[src/rtl/noc_pkg.sv]
// Shared NoC definitions: flit encoding, head-flit field layout and the
// network-interface transmit states.
package noc_pkg;

    typedef enum logic [1:0] {
        FT_BODY = 2'b00,
        FT_HEAD = 2'b01,
        FT_TAIL = 2'b10
    } flit_type_e;

    localparam int unsigned NOC_DATA_W = 32;

    typedef struct packed {
        flit_type_e            ftype;
        logic [NOC_DATA_W-1:0] data;
    } flit_t;

    typedef enum logic [1:0] {
        TX_IDLE,
        TX_HEAD,
        TX_BODY
    } tx_state_e;

    // Head-flit field LSB positions, packed MSB-first: dst_x, dst_y, src_x, src_y, len.
    function automatic int unsigned hd_dst_x_lsb(input int unsigned data_w, input int unsigned coord_w);
        return data_w - coord_w;
    endfunction

    function automatic int unsigned hd_dst_y_lsb(input int unsigned data_w, input int unsigned coord_w);
        return data_w - 2 * coord_w;
    endfunction

    function automatic int unsigned hd_src_x_lsb(input int unsigned data_w, input int unsigned coord_w);
        return data_w - 3 * coord_w;
    endfunction

    function automatic int unsigned hd_src_y_lsb(input int unsigned data_w, input int unsigned coord_w);
        return data_w - 4 * coord_w;
    endfunction

    function automatic int unsigned hd_len_lsb(input int unsigned data_w, input int unsigned coord_w,
                                               input int unsigned len_w);
        return data_w - 4 * coord_w - len_w;
    endfunction

endpackage

[src/rtl/noc_credit_counter.sv]
// Credit counter mirroring the free slots of the downstream input buffer;
// returns above the buffer depth saturate.
module noc_credit_counter
    import noc_pkg::*;
#(
    parameter  int unsigned CREDITS = 4,
    localparam int unsigned CNT_W   = $clog2(CREDITS + 1)
) (
    input  logic             clk,
    input  logic             rst_n,
    input  logic             consume,
    input  logic             credit_i,
    output logic [CNT_W-1:0] cnt,
    output logic             avail
);

    logic [CNT_W-1:0] cnt_q;
    logic [CNT_W-1:0] cnt_d;
    logic             take;

    assign take = consume && (cnt_q != '0);

    always_comb begin
        cnt_d = cnt_q;
        if (take && !credit_i) begin
            cnt_d = cnt_q - CNT_W'(1);
        end else if (!take && credit_i && (cnt_q != CNT_W'(CREDITS))) begin
            cnt_d = cnt_q + CNT_W'(1);
        end
    end

    always_ff @(posedge clk or negedge rst_n) begin
        if (!rst_n) begin
            cnt_q <= CNT_W'(CREDITS);
        end else begin
            cnt_q <= cnt_d;
        end
    end

    assign cnt   = cnt_q;
    assign avail = (cnt_q != '0);

endmodule

[src/rtl/noc_ni_tx.sv]
// Network-interface transmit stage: turns a descriptor plus payload stream
// into a credit-gated HEAD/BODY/TAIL packet for the router's local port.
module noc_ni_tx
    import noc_pkg::*;
#(
    parameter  int unsigned DATA_W  = 32,
    parameter  int unsigned COORD_W = 2,
    parameter  int unsigned MAX_LEN = 8,
    parameter  int unsigned CREDITS = 4,
    parameter  int unsigned SRC_X   = 0,
    parameter  int unsigned SRC_Y   = 0,
    localparam int unsigned FLIT_W  = DATA_W + 2,
    localparam int unsigned LEN_W   = $clog2(MAX_LEN + 1),
    localparam int unsigned CNT_W   = $clog2(CREDITS + 1)
) (
    input  logic               clk,
    input  logic               rst_n,
    input  logic               msg_valid,
    output logic               msg_ready,
    input  logic [COORD_W-1:0] msg_dst_x,
    input  logic [COORD_W-1:0] msg_dst_y,
    input  logic [LEN_W-1:0]   msg_len,
    input  logic               pld_valid,
    output logic               pld_ready,
    input  logic [DATA_W-1:0]  pld_data,
    output logic               flit_valid,
    output logic [FLIT_W-1:0]  flit_o,
    input  logic               credit_i,
    output logic [CNT_W-1:0]   credit_cnt,
    output logic               err_o
);

    localparam int unsigned DX_LSB  = hd_dst_x_lsb(DATA_W, COORD_W);
    localparam int unsigned DY_LSB  = hd_dst_y_lsb(DATA_W, COORD_W);
    localparam int unsigned SX_LSB  = hd_src_x_lsb(DATA_W, COORD_W);
    localparam int unsigned SY_LSB  = hd_src_y_lsb(DATA_W, COORD_W);
    localparam int unsigned LEN_LSB = hd_len_lsb(DATA_W, COORD_W, LEN_W);

    tx_state_e          state_q;
    logic [COORD_W-1:0] dst_x_q;
    logic [COORD_W-1:0] dst_y_q;
    logic [LEN_W-1:0]   rem_q;
    logic [FLIT_W-1:0]  flit_q;
    logic               flit_valid_q;
    logic               err_q;

    logic               avail;
    logic               msg_hs;
    logic               pld_hs;
    logic               send;
    logic               len_ok;
    logic [DATA_W-1:0]  head_data;

    assign msg_ready = (state_q == TX_IDLE);
    assign pld_ready = (state_q == TX_BODY) && avail;
    assign msg_hs    = msg_valid && msg_ready;
    assign pld_hs    = pld_valid && pld_ready;
    assign send      = ((state_q == TX_HEAD) && avail) || pld_hs;
    assign len_ok    = (msg_len != '0) && (msg_len <= LEN_W'(MAX_LEN));

    // rem_q still equals the latched length while in HEAD, so it doubles as the len field.
    always_comb begin
        head_data                       = '0;
        head_data[DX_LSB +: COORD_W]    = dst_x_q;
        head_data[DY_LSB +: COORD_W]    = dst_y_q;
        head_data[SX_LSB +: COORD_W]    = COORD_W'(SRC_X);
        head_data[SY_LSB +: COORD_W]    = COORD_W'(SRC_Y);
        head_data[LEN_LSB +: LEN_W]     = rem_q;
    end

    always_ff @(posedge clk or negedge rst_n) begin
        if (!rst_n) begin
            state_q      <= TX_IDLE;
            dst_x_q      <= '0;
            dst_y_q      <= '0;
            rem_q        <= '0;
            flit_q       <= '0;
            flit_valid_q <= 1'b0;
            err_q        <= 1'b0;
        end else begin
            flit_valid_q <= 1'b0;
            err_q        <= 1'b0;
            case (state_q)
                TX_IDLE: begin
                    if (msg_hs) begin
                        if (len_ok) begin
                            dst_x_q <= msg_dst_x;
                            dst_y_q <= msg_dst_y;
                            rem_q   <= msg_len;
                            state_q <= TX_HEAD;
                        end else begin
                            err_q <= 1'b1;
                        end
                    end
                end
                TX_HEAD: begin
                    if (avail) begin
                        flit_q       <= {FT_HEAD, head_data};
                        flit_valid_q <= 1'b1;
                        state_q      <= TX_BODY;
                    end
                end
                TX_BODY: begin
                    if (pld_hs) begin
                        flit_valid_q <= 1'b1;
                        rem_q        <= rem_q - LEN_W'(1);
                        if (rem_q == LEN_W'(1)) begin
                            flit_q  <= {FT_TAIL, pld_data};
                            state_q <= TX_IDLE;
                        end else begin
                            flit_q <= {FT_BODY, pld_data};
                        end
                    end
                end
                default: state_q <= TX_IDLE;
            endcase
        end
    end

    noc_credit_counter #(
        .CREDITS(CREDITS)
    ) u_credit (
        .clk     (clk),
        .rst_n   (rst_n),
        .consume (send),
        .credit_i(credit_i),
        .cnt     (credit_cnt),
        .avail   (avail)
    );

    assign flit_valid = flit_valid_q;
    assign flit_o     = flit_q;
    assign err_o      = err_q;

endmodule
[config.mk]
export PLATFORM = ihp-sg13g2
export DESIGN_NAME = noc_ni_tx
export DESIGN_NICKNAME = d
export VERILOG_FILES = /design/src/rtl/noc_pkg.sv /design/src/rtl/noc_credit_counter.sv /design/src/rtl/noc_ni_tx.sv
export SDC_FILE = /design/constraint.sdc
export NUM_CORES = 1
export LEC_CHECK = 0
export BUFFER_PORTS_ARGS = -buffer_cell sg13g2_buf_2
export CORE_UTILIZATION = 47
export DETAILED_ROUTE_END_ITERATION = 7
export GPL_TIMING_DRIVEN = 0
export PLACE_DENSITY = 0.86
export REMOVE_ABC_BUFFERS = 1
export SYNTH_ARGS = -nofsm -noshare
export SYNTH_HDL_FRONTEND = slang
export SYNTH_HIERARCHICAL = 1
export SYNTH_SLANG_ARGS = --single-unit
[constraint.sdc]
create_clock -name clk -period 3.61 [get_ports clk]
set_input_delay 0.722 -clock clk [delete_from_list [all_inputs] [get_ports clk]]
set_output_delay 0.722 -clock clk [all_outputs]
set_load 0.005 [all_outputs]
; ---- Yosys cells after proc, flatten, opt, wreduce, memory -nomap -nowiden
; Cells that the tools add are included.
[totals]
ff_bits = 49
elab_cells = 65
out_inout_bits = 41
[op_classes]
mux = 22
eq_ne = 9
n_reduce_logical = 22
magnitude_cmp = 1
add_sub_neg = 3
[op_table]
columns = operator, count
row1 = $mux W34, 3
row2 = $pmux W34 S2, 1
row3 = $mux W4, 3
row4 = $mux W2, 5
row5 = $logic_and A1 B1 Y1, 9
row6 = $pmux W4 S2, 1
row7 = $mux W3, 2
row8 = $ne A2 B1 Y1 const B, 3
row9 = $pmux W2 S3, 1
row10 = $reduce_and A3 Y1, 2
row11 = $reduce_bool A2 Y1, 3
row12 = $mux W1, 5
row13 = $reduce_and A5 Y1, 1
row14 = $eq A4 B1 Y1 const B, 1
row15 = $le A4 B4 Y1 const B, 1
row16 = $ne A2 B2 Y1 const B, 2
row17 = $reduce_and A4 Y1, 1
row18 = $reduce_bool A4 Y1, 1
row19 = $sub A4 B1 Y4 const B, 1
row20 = $add A3 B1 Y3 const B, 1
row21 = $ne A3 B3 Y1 const B, 1
row22 = $reduce_bool A3 Y1, 1
row23 = $sub A3 B1 Y3 const B, 1
row24 = $eq A2 B1 Y1 const B, 1
row25 = other kinds (5), 6

; ---- Depth between registers and ports, before layout
; Gate-level depths: netlist of run 1.
[depth]
ltp_word = 10
ltp_mapped = 10
depth_no_buf = 8

; ---- Hierarchy
; Netlist of run 1, hierarchy kept.
[modules_own_cells]
columns = mod, cells_each, n_inst, seq_area_each_um2, area_each_um2
row1 = noc_ni_tx, 210, 1, 2253.5, 3812.0
row2 = noc_credit_counter, 24, 1, 147.0, 372.0

; ---- Worst setup path before layout of run 1
; Ideal clock, no wire load.
[synth_timing]
path_kind = input to register
start = input port pld_valid
end = register u_credit.cnt_q[2] (netlist: u_credit/cnt[2])
setup_slack_ns = 1.988
stages = 8
arrival_time_ns = 1.503
n_path_buf = 2
t_required_ns = 3.491
cell_sequence = nand2_1 -> a21o_1 -> buf_4 -> buf_2 -> inv_1 -> nand3b_1 -> mux2_1 -> a21o_1
[synth_via]
elab_chain_len = 7
elab_cells_between_ends = 9
classes_between = mux (1) / reduce/logical (8)
[synth_rtl]
columns = element, line_no
row1 = start: declaration, noc_ni_tx.sv:23  ; input logic pld_valid,
row2 = $logic_and A1 B1 Y1 *, noc_ni_tx.sv:57  ; assign pld_hs = pld_valid && pld_ready;
row3 = $logic_or A1 B1 Y1 *, noc_ni_tx.sv:58  ; assign send = ((state_q == TX_HEAD) && avail) || pld_hs;
row4 = named net send, noc_ni_tx.sv:50  ; logic send;
row5 = $logic_and A1 B1 Y1 *, noc_credit_counter.sv:21  ; assign take = consume && (cnt_q != '0);
row6 = $logic_not A1 Y1, noc_credit_counter.sv:27  ; end else if (!take && credit_i && (cnt_q != CNT_W'(CREDITS))) begin
row7 = $logic_and A1 B1 Y1 (2 in a row), noc_credit_counter.sv:27
row8 = $reduce_bool A2 Y1 (no line), n/a
row9 = end signal: assignment, noc_credit_counter.sv:34  ; cnt_q <= CNT_W'(CREDITS);
row10 = end signal: assignment, noc_credit_counter.sv:36  ; cnt_q <= cnt_d;
row11 = end: declaration, noc_credit_counter.sv:17  ; logic [CNT_W-1:0] cnt_q;
; The timed path passes the listed nets; every way through them passes the cells marked *.
; A chain may end at the register's enable or synchronous reset.

; ---- Final worst setup path of run 1
[layout_timing]
start = register state_q[1]
end = output port pld_ready
[layout_via]
elab_chain_len = 2
[layout_rtl]
columns = element, line_no
row1 = start: declaration, noc_ni_tx.sv:39  ; tx_state_e state_q;
row2 = start signal: assignment, noc_ni_tx.sv:73  ; state_q <= TX_IDLE;
row3 = start signal: assignment, noc_ni_tx.sv:90  ; state_q <= TX_HEAD;
row4 = start signal: assignment, noc_ni_tx.sv:100  ; state_q <= TX_BODY;
row5 = $eq A2 B2 Y1, noc_ni_tx.sv:55  ; assign pld_ready = (state_q == TX_BODY) && avail;
row6 = $logic_and A1 B1 Y1, noc_ni_tx.sv:55
row7 = end: declaration, noc_ni_tx.sv:24  ; output logic pld_ready,
; Every way passes these cells.

==> summary.txt, run 1 <==
Status - complete, no violations
Worst slew pin tran - 0.238 ns
Commonest non-fill, non-tap cell in the layout - buf_2
Die H - 129 um
Seq/Total Area, Yosys - 57.4%
Avg Inst Size Synth - 17.9 um2
Final Hold Viols - 0
Detail Route Antenna Nets - 0
Worst-case clock buffer depth - 2
Postcts setup bufs - 0
Avg WL per Cell - 25.3 um
Worst Hold Class - register to register
RSZ-0062 raised after global routing - no
Critical Path RT - 2.89 ns
CP startpoint - state_q[1]$_DFFE_PN0P_
Critical Path End Type - output pin
GRT Total Usage - 7.29%
Startpoint class of the critical path - register
Final TNS setup - 0 ns
Kind of critical path - register to output pin
Critical path peak fanout - 8
TritonRoute pass-1 iters - 4
Clk Latency, worst-skew pair - 0.24 ns
#FFs+latches synth - 49
# DRC - 0
RePlAce Congestion - 0.473
Site Rows - 24
# setup viols final - 0
Starting Density - 49.0%
Area grow syn2layout - 24.2%
Final Cycle Share - 54.0%
Synth Instances - 234
Share of post-route cells with drive strength above 1 - 27.4%
Vias in the first global route - 2024
TritonCTS clock tree - done
Total routed wirelength - 8840 um
Max-fanout violation count - 0
Slew margin rel. - 90.5%
Sink Count - 49
Max H-tree Level - 3
P per Cell Area - 380 nW/um2
First-pass GRT wire length - 13300 um
Worst slack at placement - 1.63 ns
CP cell instances - buf_1, nor2b_2, buf_1, buf_1, and2_1, buf_2
Gr ovfl total - 0
Ys Warns - 4
Final std cells w/o fill - 350
Synth cell types - 27
Crit path top cell by count - buf_1
Pleak - 236 nW
Number of gates resized after cts - 0
Hold buffer count at cts - 0
Critical path arrival - 1.23 ns
Vias post-DR - 2035
Largest net degree at the start of global routing - 9
Hold_sp - flit_o[9]$_DFFE_PN0P_
Nets@finish - 390
Peak supply drop - 0.00339 V
Num CTS Buffers - 9
Fillers - 460
CP bufs+invs - 4
Max Cap Viol - 0
Vias/cell - 5.81
Most frequent cells in the layout - buf_2, nand2_1, dfrbpq_1
Io pins - 86
CP max-delay cell - buf_1
CP delay by family, top - buffers and inverters
Core area - 8530 um2
R2r startpoint - state_q[1]$_DFFE_PN0P_
Initial antenna violation count - 0
Top FF cell, synth - dfrbpq_1
Tapcells - 0
Skew final - 0.00413 ns
CTS Root Cell - buf_4
Period minus WS final - 1.95 ns
Fin worst setup slack - 1.66 ns
Placed Cells - 334
Die area - 16700 um2
DP Wirelength - 7150 um
DRT iter0 DRCs - 143
Cell Area, Synth - 4180 um2
Max stage delay on crit path - 0.20 ns
Worst-path clk slew - 0.05 ns
Max Clk Rate - 0.513 GHz
# diodes - 0
Die Span X - 129 um
Fin. max-slew vios - 0
Port buffer count - 85
worst paths after layout:
| kind | to | slack, ns | cells past startpoint |
|---|---|---|---|
| worst max-delay path | pld_ready | 1.66 | 6 |
| worst min-delay path | flit_o[9]$_DFFE_PN0P_ | 0.29 | 2 |
| worst max register to register | u_credit/cnt[1]$_DFFE_PN0P_ | 1.69 | 12 |
| worst min register to register | flit_o[9]$_DFFE_PN0P_ | 0.29 | 2 |
| max in group asynchronous | dst_y_q[1]$_DFFE_PN0P_ | 2.44 | 3 |
| min in group asynchronous | rem_q[1]$_DFFE_PN0P_ | 0.81 | 2 |
cell type report:
type	instances	area (um2)	area share, %
Clock buffer	9	131	2.51
Clock inverter	7	38.1	0.733
Inverter	7	38.1	0.733
Multi-Input combinational cell	165	1610	31.1
Sequential cell	49	2400	46.2
Timing Repair Buffer	113	974	18.8
metrics by stage:
| stage | hold WS (ns) | cell area (um2) | total power, W | util (%) |
|---|---|---|---|---|
| floorplan | 0.270 | 4050 | 0.00147 | - |
| global route | 0.300 | 5200 | 0.00209 | 60.9 |
| global placement | 0.271 | 4820 | 0.00170 | 56.5 |
| detailed placement | 0.276 | 5030 | 0.00177 | 58.9 |
| finish | 0.287 | 5200 | 0.00198 | 60.9 |
| CTS | 0.289 | 5200 | 0.00199 | 60.9 |
cell usage after synthesis (all sizes together), types with 4 or more instances:
master	count	share of area, %
nand3b	5	1.5
nand3	4	0.87
nor2	8	1.4
nor2b	5	1.2
inv	7	0.91
buf	13	3.1
dfrbpq	49	57
a21o	5	1.5
a21oi	10	2.2
o21ai	39	8.5
mux2	17	7.4
nand2	55	9.6
nand2b	4	0.87
worst reg2reg max path: stages (launching register included):
cell and delay [ns]:
dfrbpq_1 0.19, buf_1 0.15, nor2b_2 0.14, buf_1 0.12
buf_1 0.20, nand2_1 0.09, a21o_1 0.13, buf_1 0.12
buf_1 0.16, inv_1 0.15, nor2b_1 0.15, a221oi_1 0.10
a21oi_1 0.11
report_power, final:
part / total, W / switching, W / internal, W
combinational: 0.000629 / 0.000323 / 0.000306
sequential: 0.00112 / 0.0000860 / 0.00104
clock: 0.000224 / 0.000126 / 0.0000978
layer usage:
layer / share of wire [%] / track usage [%] / wire length [um]
Metal5: 0.068 / 0 / 6
Metal4: 2.3 / 0.343 / 200
Metal3: 47 / 11.1 / 4120
Metal2: 51 / 18.7 / 4520
cells by family (layout without fill, tap and decap cells):
kind of cell | Yosys count | after routing | synth area share, %
buf+inv | 20 | 136 | 4.03
xor+xnor | 3 | 3 | 1.04
simple gates | 88 | 88 | 17.2
flops | 49 | 49 | 57.4
compound gates | 57 | 57 | 13.0
mux | 17 | 17 | 7.37
flip-flops by register name, indices dropped and copies added (netlist names):
register      cells
u_credit/cnt      3
rem_q             4
flit_o           34
state_q           2
err_o             1
dst_x_q           2
flit_valid        1
dst_y_q           2
No activity file was read; power rests on OpenSTA's default activity.
==> run 2: changes to the inputs <==
--- a/config.mk
+++ b/config.mk
@@ -5,6 +5,7 @@
 export SDC_FILE = /design/constraint.sdc
 export NUM_CORES = 1
 export LEC_CHECK = 0
+export ABC_AREA = 1
 export BUFFER_PORTS_ARGS = -buffer_cell sg13g2_buf_2
 export CORE_UTILIZATION = 47
 export DETAILED_ROUTE_END_ITERATION = 7
==> constraint.sdc (replaced) <==
create_clock -name clk -period 2 [get_ports clk]
set_input_delay 0.4 -clock clk [delete_from_list [all_inputs] [get_ports clk]]
set_output_delay 0.4 -clock clk [all_outputs]
set_load 0.005 [all_outputs]
==> summary.txt, run 2 <==
R2r startpoint - state_q[0]$_DFFE_PN0P_
P per Cell Area - 685 nW/um2 (+80%)
Critical Path RT - 2.11 ns (-0.78 ns)
Fin. max-slew vios - 0 (unchanged)
Startpoint class of the critical path - register
Die area - 16700 um2 (-0.32%)
Period minus WS final - 1.82 ns
Avg WL per Cell - 22.7 um (-10%)
Largest cells by area after synthesis - dfrbpq_1, o21ai_1, nand3_1
CTS Root Cell - buf_4
Vias in the first global route - 2165 (+7.0%)
R2R depth - 16 (+4)
Worst slew pin tran - 0.225 ns (-0.0135 ns)
Clk pwr share - 11.1% (-0.2 points)
Starting Density - 49.1% (about the same)
Max Cap Viol - 0 (unchanged)
Vias/cell - 5.26 (-9.6%)
Worst Hold Class - register to register
Max Clk Rate - 0.548 GHz
Tot Pwr - 0.00356 W (+80%)
Gr ovfl total - 0 (unchanged)
Switching Fraction - 28.3% (+1.3 points)
Hold path cells - 2 (unchanged)
DRT iter0 DRCs - 76 (-47%)
Commonest non-fill, non-tap cell in the layout - buf_2
Most frequent cell after synthesis - dfrbpq_1
Vias post-DR - 2014 (-1.0%)
Worst-path clk slew - 0.05 ns (about the same)
# DRC - 0 (unchanged)
Max-fanout violation count - 0 (unchanged)
Cell Area, Synth - 4170 um2 (-0.43%)
Critical path arrival - 1.94 ns (+0.71 ns)
First-pass GRT wire length - 13400 um (+0.49%)
Peak supply drop - 0.00490 V (+44%)
# diodes - 0 (unchanged)
Clk Latency, worst-skew pair - 0.23 ns (about the same)
Critical path peak fanout - 8 (unchanged)
Hold endpoint - dst_x_q[1]$_DFFE_PN0P_
Hold_sp - dst_x_q[1]$_DFFE_PN0P_
Critical Path End Type - register
Hold buffer count at cts - 0 (unchanged)
Io pins - 86 (unchanged)
Die H - 129 um (-0.16%)
RePlAce Congestion - 0.521 (+10%)
Synth Instances - 263 (+12%)
Die Span X - 129 um (-0.16%)
TritonCTS clock tree - done
Reg2reg setup slack - 0.18 ns (-1.51 ns)
Tapcells - 0 (unchanged)
Synth cell types - 18 (-33%)
Final Cycle Share - 91.2%
Share of post-route cells with drive strength above 1 - 28.2% (+0.77 points)
Skew final - 0.00314 ns (-0.000987 ns)
#FFs+latches synth - 49 (unchanged)
Kind of critical path - register to register
RSZ-0062 raised after global routing - no
Pleak - 229 nW (-2.8%)
Largest net degree at the start of global routing - 9 (unchanged)
CP startpoint - state_q[0]$_DFFE_PN0P_
Yosys top cell area share - 57.6% (+0.25 points)
Initial antenna violation count - 0 (unchanged)
Detail Route Antenna Nets - 0 (unchanged)
Top FF cell, synth - dfrbpq_1
Max reg flops - 34 (unchanged)
Nets@finish - 423 (+8.5%)
Gate power share - 32.1% (+0.3 points)
Max H-tree Level - 3 (unchanged)
Ys Warns - 4 (unchanged)
Worst-case clock buffer depth - 2 (unchanged)
Most frequent cells in the layout - buf_2, inv_1, dfrbpq_1
Largest area contributor in the netlist - dfrbpq_1
GRT Total Usage - 7.24% (-0.054 points)
Area grow syn2layout - 24.8%
Total routed wirelength - 8710 um (-1.5%)
Worst R2R End - u_credit/cnt[2]$_DFFE_PN1P_
Sink Count - 49 (unchanged)
Psw - 0.00101 W (+88%)
Post-synth top cells - dfrbpq_1, o21ai_1, inv_1
Final core utilization - 61.2% (+0.35 points)
Seq/Total Area, Yosys - 57.6% (+0.25 points)
TritonRoute pass-1 iters - 4 (unchanged)
Avg Inst Size Synth - 15.8 um2 (-11%)
Final Hold Viols - 0 (unchanged)
Status - complete, no violations
Int Pwr - 0.00255 W (+77%)
Core area - 8490 um2 (-0.51%)
Slew margin rel. - 91.0% (+0.54 points)
DP Wirelength - 7060 um (-1.2%)
Num CTS Buffers - 9 (unchanged)
Port buffer count - 85 (unchanged)
Flop pwr share - 56.8% (about the same)
Final TNS setup - 0 ns (unchanged)
# setup viols final - 0 (unchanged)
Site Rows - 24 (unchanged)
run 2: worst max-delay path by stage:
stage | end | depth (start not counted)
3_3_place_gp | u_credit/cnt[2]$_DFFE_PN1P_ | 10
5_1_grt | u_credit/cnt[2]$_DFFE_PN1P_ | 16
6_report | u_credit/cnt[2]$_DFFE_PN1P_ | 16
4_1_cts | u_credit/cnt[2]$_DFFE_PN1P_ | 16
3_5_place_dp | u_credit/cnt[2]$_DFFE_PN1P_ | 16
2_1_floorplan | u_credit/cnt[2]$_DFFE_PN1P_ | 11
run 2: critical path, cell delays in order, from the launching register on:
cell	delay, ns
dfrbpq_1	0.19
inv_1	0.05
nand2_2	0.04
buf_1	0.11
buf_2	0.14
nor2_2	0.07
nand2_2	0.11
nand2_2	0.04
buf_1	0.13
buf_2	0.15
buf_2	0.14
inv_1	0.07
nor2_1	0.08
nand2_2	0.09
a21oi_1	0.13
nand3_1	0.12
nand2_1	0.05
run 2: stage by stage:
step	hold WS (ns)	cell area, um2	worst slack (ns)	cells
finish	0.294	5200	0.176	383
global route	0.307	5200	0.0121	383
CTS	0.295	5190	0.00465	383
detailed placement	0.279	5030	0.0159	367
global placement	0.276	4800	0.0859	336
floorplan	0.266	4030	0.367	251
run 2: power groups by stage:
stage	clock network, W	logic [W]	registers, W
detailed placement	0	0.00114	0.00204
finish	0.000395	0.00114	0.00202
global route	0.000446	0.00128	0.00205
CTS	0.000406	0.00115	0.00202
floorplan	0	0.000593	0.00203
global placement	0	0.00101	0.00203
run 2: repair_timing:
| item | in CTS | in global routing |
|---|---|---|
| endpoints found under the setup margin | 0 | 3 |
| resized for setup | 0 | 3 |
| setup buffers | 0 | 0 |
| hold endpoints to repair | 0 | 0 |
run 2: routing by layer:
layer | vias to the layer above | global-route usage (%) | routed length (um)
Metal3 | 29 | 11.9 | 3990
Metal2 | 871 | 17.6 | 4590
Metal5 | - | 0 | 0
Metal4 | 0 | 0.115 | 126
Metal1 | 1114 | - | -
run 2: cell families after synthesis:
group / share of synthesized area (%)
AOI/OAI and AO/OA: 12.0
xor gates and xnor gates: 1.05
buffers and inverters: 8.89
DFF: 57.6
and+or+nand+nor: 20.5
run 2: final cells by class:
class / count / area [um2]
Inverter: 43 / 234
Multi-Input combinational cell: 159 / 1400
Timing Repair Buffer: 116 / 1000
Clock inverter: 7 / 38.1
Fill cell: 478 / 3290
Clock buffer: 9 / 131
Sequential cell: 49 / 2400
==> run 3: changes to the inputs <==
--- a/config.mk
+++ b/config.mk
@@ -9,7 +9,6 @@
 export BUFFER_PORTS_ARGS = -buffer_cell sg13g2_buf_2
 export CORE_UTILIZATION = 47
 export DETAILED_ROUTE_END_ITERATION = 7
-export GPL_TIMING_DRIVEN = 0
 export PLACE_DENSITY = 0.86
 export REMOVE_ABC_BUFFERS = 1
 export SYNTH_ARGS = -nofsm -noshare
==> summary.txt, run 3 (synthesis gave the netlist of run 2 again) <==
Status - complete, no violations
Gr ovfl total - 0 (unchanged)
Worst-path clk slew - 0.05 ns (about the same)
TritonRoute pass-1 iters - 4 (unchanged)
Pleak - 233 nW (+1.8%)
Post-route cell area - 5170 um2 (-0.66%)
Critical Path End Type - register
Worst-case clock buffer depth - 2 (unchanged)
Die Span X - 129 um (unchanged)
CP cell instances - nor2_2, nand2_2, inv_1, nor2_2, nand2_2, nand2_2, buf_1, buf_1, buf_1, nand3_1, o21ai_1
Die area - 16700 um2 (unchanged)
Slew margin rel. - 90.4% (-0.67 points)
Site Rows - 24 (unchanged)
Area grow syn2layout - 24.0%
Detail Route Antenna Nets - 0 (unchanged)
RePlAce Congestion - 0.521 (about the same)
CP bufs+invs - 4 (-3)
Commonest non-fill, non-tap cell in the layout - buf_2
Critical Path RT - 2.10 ns (about the same)
Share of post-route cells with drive strength above 1 - 27.7% (-0.49 points)
Skew final - 0.00494 ns (+0.00180 ns)
Total placed instance area - 5000 um2 (-0.58%)
Largest net degree at the start of global routing - 9 (unchanged)
Hold buffer count at cts - 0 (unchanged)
Fin. max-slew vios - 0 (unchanged)
Kind of critical path - register to register
Clk Latency, worst-skew pair - 0.23 ns (about the same)
Period minus WS final - 1.54 ns (-0.284 ns)
Nets@finish - 419 (-0.95%)
Max-fanout violation count - 0 (unchanged)
Die H - 129 um (unchanged)
CP delay by family, top - simple AND/OR/NAND/NOR gates
Max stage delay on crit path - 0.23 ns (+0.04 ns)
WHS - 0.295 ns (+0.000975 ns)
# setup viols final - 0 (unchanged)
CTS Root Cell - buf_4
Worst Hold Class - register to register
Sink Count - 49 (unchanged)
Final Hold Viols - 0 (unchanged)
Critical path arrival - 1.64 ns (-0.30 ns)
Max reg flops - 34 (unchanged)
Total routed wirelength - 8370 um (-3.9%)
P per Cell Area - 680 nW/um2 (-0.61%)
Port buffer count - 85 (unchanged)
Max H-tree Level - 3 (unchanged)
DP Wirelength - 6870 um (-2.7%)
Startpoint class of the critical path - register
Most frequent cells in the layout - buf_2, inv_1, dfrbpq_1
Critical path peak fanout - 8 (unchanged)
Io pins - 86 (unchanged)
First-pass GRT wire length - 12700 um (-4.9%)
RSZ-0062 raised after global routing - no
GRT Total Usage - 7.02% (-0.22 points)
Vias/cell - 5.25 (-0.25%)
DRT iter0 DRCs - 83 (+9.2%)
TritonCTS clock tree - done
Number of gates resized after cts - 0 (unchanged)
Final TNS setup - 0 ns (unchanged)
Vias in the first global route - 2110 (-2.5%)
Vias post-DR - 1988 (-1.3%)
Final Cycle Share - 77.0% (-14 points)
Postcts setup bufs - 0 (unchanged)
CP max-delay cell - dfrbpq_1
Worst slew pin tran - 0.241 ns (+0.0167 ns)
Peak supply drop - 0.00502 V (+2.6%)
Core area - 8490 um2 (unchanged)
Tapcells - 0 (unchanged)
Avg WL per Cell - 22.1 um (-2.9%)
Max Cap Viol - 0 (unchanged)
Max Clk Rate - 0.649 GHz (+18%)
# diodes - 0 (unchanged)
Num CTS Buffers - 9 (unchanged)
Starting Density - 49.1% (unchanged)
# DRC - 0 (unchanged)
Initial antenna violation count - 0 (unchanged)
run 3: cell count changes in the layout (fill, tap and decap cells not counted):
cell,before,now
buf_1,28,27
buf_2,88,85
run 3: per-layer routing:
| layer | GRT usage, % | wire [um] | vias to the layer above |
|---|---|---|---|
| Metal2 | 17.0 | 4390 | 860 |
| Metal4 | 0 | 54 | 0 |
| Metal5 | 0 | 0 | - |
| Metal3 | 11.7 | 3920 | 19 |
| Metal1 | - | - | 1109 |
run 3: power by group:
| part | internal [W] | switching, W | total (W) |
|---|---|---|---|
| clock | 0.000176 | 0.000216 | 0.000393 |
| combinational | 0.000477 | 0.000620 | 0.00110 |
| sequential | 0.00188 | 0.000142 | 0.00203 |
run 3: per-stage QoR:
step / worst slack, ns / total power [W] / std cells / utilization [%]
floorplan: 0.367 / 0.00262 / 251 / -
global placement: 0.611 / 0.00311 / 363 / 58.8
detailed placement: 0.476 / 0.00315 / 363 / 58.8
CTS: 0.448 / 0.00355 / 379 / 60.8
global route: 0.310 / 0.00375 / 379 / 60.8
finish: 0.459 / 0.00351 / 379 / 60.8
run 3: final cells by class:
cell class              instances  area [um2]
repair buffers                112         967
clock buffers                   9         131
fillers                       472        3330
multi-input cells             159        1400
clock inverters                 7        38.1
flip-flops and latches         49        2400
inverters                      43         234
run 3: final timing paths:
kind | start | end | slack, ns | cells past startpoint
max | u_credit/cnt[0]$_DFFE_PN0P_ | flit_o[9]$_DFFE_PN0P_ | 0.46 | 11
min | dst_y_q[0]$_DFFE_PN0P_ | dst_y_q[0]$_DFFE_PN0P_ | 0.29 | 2
max reg2reg | u_credit/cnt[0]$_DFFE_PN0P_ | flit_o[9]$_DFFE_PN0P_ | 0.46 | 11
min reg2reg | dst_y_q[0]$_DFFE_PN0P_ | dst_y_q[0]$_DFFE_PN0P_ | 0.29 | 2
max in group asynchronous | rst_n | flit_valid$_DFF_PN0_ | 1.13 | 3
min in group asynchronous | rst_n | dst_y_q[1]$_DFFE_PN0P_ | 0.35 | 1
run 3: worst reg2reg max path: stages (launching register included):
cell,delay (ns)
dfrbpq_1,0.23
nor2_2,0.08
nand2_2,0.07
inv_1,0.06
nor2_2,0.08
nand2_2,0.11
nand2_2,0.12
buf_1,0.16
buf_1,0.15
buf_1,0.18
nand3_1,0.10
o21ai_1,0.06
